<file path="src/rtl/instr_fetch_unit.sv">
// instr_fetch_unit: PC, one-outstanding imem requests, IR and a
// one-entry sequential prefetch buffer; applies jump/branchz redirects.
// Ports:
//   clk, rst_n                 clock, async active-low reset
//   imem_req/addr/ack/rdata    instruction memory request/transfer
//   ins, ins_pc, ins_valid     IR contents presented to the controller
//   ins_ready                  controller retires ins this cycle
//   pc1sel, pc2sel, zero       branchz / jump decision for the IR entry
module instr_fetch_unit #(
    parameter int              PC_W     = 12,
    parameter logic [PC_W-1:0] RESET_PC = '0,
    parameter int              BR_OFF_W = 8
) (
    input  logic            clk,
    input  logic            rst_n,
    output logic            imem_req,
    output logic [PC_W-1:0] imem_addr,
    input  logic            imem_ack,
    input  logic [15:0]     imem_rdata,
    output logic [15:0]     ins,
    output logic [PC_W-1:0] ins_pc,
    output logic            ins_valid,
    input  logic            ins_ready,
    input  logic            pc1sel,
    input  logic            pc2sel,
    input  logic            zero
);

    logic [PC_W-1:0] fetch_pc;
    logic [15:0]     pf_data;
    logic [PC_W-1:0] pf_pc;
    logic            pf_valid;
    logic            drop;

    logic [15:0]     ir_n;
    logic [PC_W-1:0] irpc_n;
    logic            irv_n;
    logic [15:0]     pf_n;
    logic [PC_W-1:0] pfpc_n;
    logic            pfv_n;
    logic [PC_W-1:0] fpc_n;
    logic            drop_n;
    logic            req_n;
    logic [PC_W-1:0] addr_n;

    logic            xfer;
    logic            retire;
    logic            redirect;
    logic            keep;
    logic [PC_W-1:0] seq_pc;
    logic [PC_W-1:0] jmp_tgt;
    logic [PC_W-1:0] br_tgt;
    logic [PC_W-1:0] tgt;
    logic [BR_OFF_W-1:0] br_off;

    assign xfer   = imem_req && imem_ack;
    assign retire = ins_valid && ins_ready;
    assign seq_pc = ins_pc + PC_W'(1);
    assign br_off = ins[BR_OFF_W-1:0];
    assign br_tgt = seq_pc
                  + {{(PC_W-BR_OFF_W){br_off[BR_OFF_W-1]}}, br_off};

    generate
        if (PC_W > 12) begin : g_wide
            assign jmp_tgt = {ins_pc[PC_W-1:12], ins[11:0]};
        end else begin : g_narrow
            assign jmp_tgt = ins[PC_W-1:0];
        end
    endgenerate

    always_comb begin
        tgt = seq_pc;
        if (pc2sel)
            tgt = jmp_tgt;
        else if (pc1sel && zero)
            tgt = br_tgt;
    end

    // A "taken" transfer that lands on ins_pc+1 is just sequential flow.
    assign redirect = retire && (tgt != seq_pc);
    assign keep     = xfer && !drop && !redirect;

    always_comb begin
        ir_n   = ins;
        irpc_n = ins_pc;
        irv_n  = ins_valid;
        pf_n   = pf_data;
        pfpc_n = pf_pc;
        pfv_n  = pf_valid;
        fpc_n  = fetch_pc;
        drop_n = drop;
        req_n  = imem_req;
        addr_n = imem_addr;
        if (keep) begin
            pf_n   = imem_rdata;
            pfpc_n = imem_addr;
        end
        if (redirect) begin
            irv_n  = 1'b0;
            pfv_n  = 1'b0;
            fpc_n  = tgt;
            // In-flight fetch belongs to the old path; discard it at ack.
            drop_n = imem_req && !imem_ack;
        end else begin
            if (xfer)
                drop_n = 1'b0;
            if (keep)
                fpc_n = fetch_pc + PC_W'(1);
            if (retire) begin
                if (pf_valid) begin
                    ir_n   = pf_data;
                    irpc_n = pf_pc;
                    pfv_n  = keep;
                end else if (keep) begin
                    ir_n   = imem_rdata;
                    irpc_n = imem_addr;
                end else begin
                    irv_n  = 1'b0;
                end
            end else if (keep) begin
                if (!ins_valid) begin
                    ir_n   = imem_rdata;
                    irpc_n = imem_addr;
                    irv_n  = 1'b1;
                end else begin
                    pfv_n  = 1'b1;
                end
            end
        end
        // A pending request is never retargeted.
        if (imem_req && !imem_ack) begin
            req_n = 1'b1;
        end else begin
            req_n  = drop_n || !irv_n || !pfv_n;
            addr_n = fpc_n;
        end
    end

    always_ff @(posedge clk or negedge rst_n) begin
        if (!rst_n) begin
            imem_req  <= 1'b0;
            imem_addr <= RESET_PC;
            ins       <= 16'h0000;
            ins_pc    <= '0;
            ins_valid <= 1'b0;
            pf_data   <= 16'h0000;
            pf_pc     <= '0;
            pf_valid  <= 1'b0;
            fetch_pc  <= RESET_PC;
            drop      <= 1'b0;
        end else begin
            imem_req  <= req_n;
            imem_addr <= addr_n;
            ins       <= ir_n;
            ins_pc    <= irpc_n;
            ins_valid <= irv_n;
            pf_data   <= pf_n;
            pf_pc     <= pfpc_n;
            pf_valid  <= pfv_n;
            fetch_pc  <= fpc_n;
            drop      <= drop_n;
        end
    end

endmodule
</file>
<file path="config.mk">
export PLATFORM = asap7
export DESIGN_NAME = instr_fetch_unit
export DESIGN_NICKNAME = d
export VERILOG_FILES = /design/src/rtl/instr_fetch_unit.sv
export SDC_FILE = /design/constraint.sdc
export NUM_CORES = 1
export LEC_CHECK = 0
export BUFFER_PORTS_ARGS = -buffer_cell BUFx2_ASAP7_75t_R
export CORE_MARGIN = 1
export CORE_UTILIZATION = 40
export CORNER = BC
export CTS_CLUSTER_SIZE = 10
export DETAILED_ROUTE_END_ITERATION = 6
export MAX_ROUTING_LAYER = M5
export PLACE_DENSITY_LB_ADDON = 0.15
export SYNTH_ARGS = -nofsm -noshare
export SYNTH_HDL_FRONTEND = slang
export SYNTH_SLANG_ARGS = --single-unit
</file>
<file path="constraint.sdc">
# times in ps, capacitances in fF
create_clock -name clk -period 780 [get_ports clk]
set_input_delay 195 -clock clk [delete_from_list [all_inputs] [get_ports clk]]
set_output_delay 195 -clock clk [all_outputs]
set_load 3 [all_outputs]
</file>
# Word level (Yosys, flattened, before mapping)
# Cells that the tools add are included.
dict set report totals {
  wordCells 60
  output_inout_bits 42
  latchBits 0
  register_bits 84
  mem_count 0
  rom_bits 0
  ramBits 0
}
dict set report op_classes {
  n_mul 0
  n_eq_ne 2
  shifts 0
  reduce_logical 17
  magnitude_cmp 0
  add_sub_neg 3
  div 0
  n_bitwise 1
  muxes 27
}
# operator n
set ops {}
lappend ops {{2-to-1 mux 12 bit} 9}
lappend ops {{2-to-1 mux 16 bit} 5}
lappend ops {{adder 12 x 1 -> 12 bit, second input constant} 2}
lappend ops {{2-to-1 mux 1 bit} 13}
lappend ops {{adder 12 bit} 1}
lappend ops {{inequality test 12 bit} 1}
lappend ops {{logical AND 1 bit} 7}
lappend ops {{logical NOT 1 bit} 5}
lappend ops {{AND reduction 4 bit} 1}
lappend ops {{nonzero test 2 bit} 2}
lappend ops {{logical OR 1 bit} 2}
lappend ops {{inequality test 2 x 1 -> 1 bit, second input constant} 1}
lappend ops {{NOT 1 bit} 1}

# Depth between registers and ports, before layout
dict set report depth {
  word_depth 16
  depth_mapped 17
}

# Worst setup path after synthesis
# OpenSTA, ideal clock, no wires.
dict set report synth_timing {
  path_kind {input to register}
  from {input pc2sel}
  to {register ins_pc[9]}
  path_slack_ps 261.8
  path_stages 13
  arrival_ps 502.8
  path_cell_list {BUFx2 > INVx1 > BUFx2 > OA211x2 > OA222x2 > OA211x2 > OA211x2 > OA221x2 > AND5x1 > AOI21x1 > NOR2x2 > BUFx4f > OAI21x1}
}
dict set report synth_via {
  elab_chain_cells 7
  elab_cells_between_ends 9
  cone_classes {1 x eq/ne; 1 x mux; 1 x bitwise; 6 x reduce/logical}
}
# element line
set synth_rtl {}
lappend synth_rtl {{start: declaration} 25} ;# input logic pc2sel,
lappend synth_rtl {{2-to-1 mux 12 bit (*)} 73} ;# if (pc2sel)
lappend synth_rtl {{inequality test 12 bit (*)} 80} ;# assign redirect = retire && (tgt != seq_pc);
lappend synth_rtl {{logical AND 1 bit (*)} 80}
lappend synth_rtl {{logical NOT 1 bit} 81} ;# assign keep = xfer && !drop && !redirect;
lappend synth_rtl {{logical AND 1 bit} 81}
lappend synth_rtl {{nonzero test 2 bit (no line)} --}
lappend synth_rtl {{AND reduction 4 bit (no line) (*)} --}
lappend synth_rtl {{end signal: assignment} 155} ;# ins_pc <= irpc_n;
lappend synth_rtl {{end: declaration} 21} ;# output logic [PC_W-1:0] ins_pc,
# Every way passes the cells marked *; elsewhere a longest branch is shown, timed or not.
# A chain may end at the register's enable or synchronous reset.

# Worst setup path after layout
dict set report layout_timing {
  from {input pc2sel}
  to {register pf_data[5]}
}
dict set report layout_via {
  elab_chain_cells 5
}
# element line
set layout_rtl {}
lappend layout_rtl {{2-to-1 mux 12 bit} 73}
lappend layout_rtl {{inequality test 12 bit} 80}
lappend layout_rtl {{logical AND 1 bit} 80}
lappend layout_rtl {{logical NOT 1 bit} 81}
lappend layout_rtl {{logical AND 1 bit} 81}
lappend layout_rtl {{end signal: assignment} 157} ;# pf_data <= pf_n;
lappend layout_rtl {{end: declaration} 30} ;# logic [15:0] pf_data;
# No other way between the ends.

==> results by group <==
Power and ir drop
  • Net switching power: 0.0005973 W
  • Peak VDD IR: 2913 uV
  • PwrDens: 13170 nW/um^2
  • Clk pwr share: 0.079
  • Pleak: 50.72 nW
  • Register share of total power: 0.299
  • Design Power: 0.001329 W
  • Pint: 0.0007313 W
  • Combinational cell fraction of total power: 0.622
  • Switching fraction of total power: 0.4496

Worst setup path
  • WP data arrival: 676 ps
  • CP endpoint kind: flop
  • CP required: 814 ps
  • R2r setup slk: 169 ps
  • Worst-path fanout max: 70
  • Crit start category: input port
  • CP Class: in2reg

Global route
  • First-pass GRT wire length: 3167 um
  • Overall global routing resource usage: 0.1117
  • Vias in the first global route: 6069
  • Pin count of the biggest net entering global routing: 71
  • GRT overflow: 0

Detailed routing
  • Final WL: 2035 um
  • First-iteration detailed-routing DRC count: 216
  • Via density: 7.423
  • Routed WL per cell: 2.244 um
  • DR vias: 6733
  • Post-route ant nets: 0
  • DRT Pass-1 Iters: 4
  • Remaining DRCs: 0

STA
  • Worst hold slack: 41.55 ps
  • Period utilization: 0.8229
  • Worst setup margin: 138.1 ps
  • # setup viols final: 0
  • Tmin final: 641.9 ps
  • Fin. Hold Viols: 0
  • Tightest Pin Transition: 176.2 ps
  • RSZ-0062 raised after global routing: false
  • Worst Skew: 4.960 ps
  • Slew HR: 0.4494
  • Sum Neg Setup Slack: 0 ps
  • Slew Limit Fails: 0
  • Fmax: 1558 MHz

Synthesis
  • Distinct cell type count after synthesis: 41
  • Sequential share of the synthesized area: 0.3516
  • Post-Syn Area per Cell: 0.1338 um^2
  • Number of synthesized register bits: 84
  • Top_reg_cell synth: DFFASRHQNx1
  • Synth async-reset ratio: 1.000
  • Gate count of the mapped netlist: 677
  • Area of the mapped netlist: 90.56 um^2
  • Synth Warn #: 1

Floorplanning
  • IO Pins: 65
  • Die area: 290.6 um^2
  • Starting density of the core: 0.4062
  • Die Height: 17.05 um
  • Die Wd: 17.05 um
  • Rows: 55
  • Core area: 222.9 um^2

Final layout
  • Final net count: 817
  • Layout area overhead: 11.43%
  • Fillers: 1232
  • Layout cell share with drive strength beyond 1: 0.3262
  • Inserted Diodes: 0

Place
  • Port buffer count: 64
  • DP Worst Slack: 114.7 ps
  • Routability cong.: 0.6073
  • Hpwl dp: 1468 um

Outcome
  • Status: finished, final reports clean

Clock network
  • Clk slew on worst S/H paths: 21 ps
  • # hold bufs at CTS: 0
  • CTS resizes: 0
  • Number of setup buffers added after CTS: 0
  • # H-tree levels: 3
  • Latest clock arrival within the worst-skew pair: 50 ps
  • CTS tree: done
  • TritonCTS Buffers: 9
  • Clock tree buffer depth: 2
  • Root buffer cell: BUFx4
  • Clock sink count: 84

Hold path
  • Hold Path Class: reg2reg

Run
  • Max Cap Viol: 0
## per-stage QoR
step / cells / utilization / area, um^2
after floorplan: 760 / - / 94.19
final: 907 / 0.4526 / 100.9
after global routing: 907 / 0.4526 / 100.9
after global placement: 891 / 0.4431 / 98.78
after detailed placement: 891 / 0.4431 / 98.78
after CTS: 907 / 0.4526 / 100.9
## power by group through the flow
stage | sequential (W) | clock, W | combinational (W)
final | 0.000397 | 0.000106 | 0.000826
after detailed placement | 0.000402 | 0 | 0.000825
after global routing | 0.000405 | 0.000112 | 0.000862
after floorplan | 0.000354 | 0 | 0.000761
after global placement | 0.000401 | 0 | 0.000820
after CTS | 0.000397 | 0.000107 | 0.000827
## cells in the mapped netlist (3+ instances only)
library cell / n / share of area
OA211x2: 19 / 0.024
BUFx3: 7 / 0.0068
AO32x1: 3 / 0.0039
AO21x1: 55 / 0.053
AND3x1: 16 / 0.015
OA21x2: 59 / 0.066
INVx1: 67 / 0.032
AOI22x1: 4 / 0.0064
XNOR2x2: 25 / 0.044
OAI21x1: 29 / 0.037
XOR2x2: 5 / 0.0089
OA31x2: 9 / 0.022
AO221x1: 7 / 0.011
AO211x2: 3 / 0.0077
AND4x1: 7 / 0.0079
AND2x2: 32 / 0.031
OR2x2: 17 / 0.016
NAND2x1: 36 / 0.035
AOI211x1: 4 / 0.0077
OR3x1: 49 / 0.047
OR4x1: 9 / 0.010
NOR2x1: 27 / 0.026
BUFx2: 37 / 0.030
AO22x1: 5 / 0.0072
DFFASRHQNx1: 84 / 0.35
AOI21x1: 37 / 0.048
OR5x1: 3 / 0.0039
## routing by layer
metal	vias to the layer above	GRT usage	routed length, um
M1	2501	-	-
M2	3847	0.2152	869
M3	341	0.1710	1002
M4	44	0.01520	118
M5	0	0.01717	43
M6	0	-	0
M7	-	-	0
## layout make-up
class | count | area (um^2) | share of cell area
clock buffers | 11 | 1.225 | 0.01214
clock inverters | 5 | 0.9040 | 0.008958
inverters | 67 | 2.931 | 0.02904
multi-input cells | 478 | 52.05 | 0.5158
flip-flops and latches | 84 | 31.84 | 0.3156
well taps | 110 | 3.208 | 0.03179
tie cells | 84 | 3.674 | 0.03641
repair buffers | 68 | 5.074 | 0.05028
## final timing paths
path	start	end	cells past startpoint
setup / recovery	pc2sel	pf_data[5]	13
hold / removal	ins_pc[10]	ins_pc[10]	1
setup reg to reg	ins_pc[0]	pf_data[9]	15
hold reg to reg	ins_pc[10]	ins_pc[10]	1
max in group asynchronous	rst_n	pf_data[8]	2
min in group asynchronous	rst_n	ins[14]	1
## state kept, by name (all words and copies together), names as in the netlist
signal and count:
drop 1, ins 16, fetch_pc 12, pf_valid 1, pf_data 16, imem_req 1
ins_pc 12, pf_pc 12, imem_addr 12, ins_valid 1
## placed cells by master, fill, tap and decap left out, types with 27 or more instances in the layout
cell,count
AND2x2,32
AO21x1,55
AOI21x1,37
BUFx2,65
DFFASRHQNx1,84
INVx1,67
NAND2x1,36
NOR2x1,27
OA21x2,59
OAI21x1,29
OR3x1,49
TIEHIx1,84
## critical path: stages
cell     delay (ps)
BUFx2            40
INVx1            65
NAND2x1          39
OA211x2          23
OA222x2          24
OA211x2          21
AND4x1           23
OA221x2          16
AND5x1           40
AOI21x1          20
BUFx6f           35
NOR2x2           61
OA21x2           29
## cells by family after synthesis
family	share of synthesized area
compound gates	0.3132
simple gates	0.2040
buf+inv	0.07310
flops	0.3516
xor+xnor	0.05313
fa+ha+maj	0.004508
other cells	0.0004830
Power figures use the tool's default switching activity.
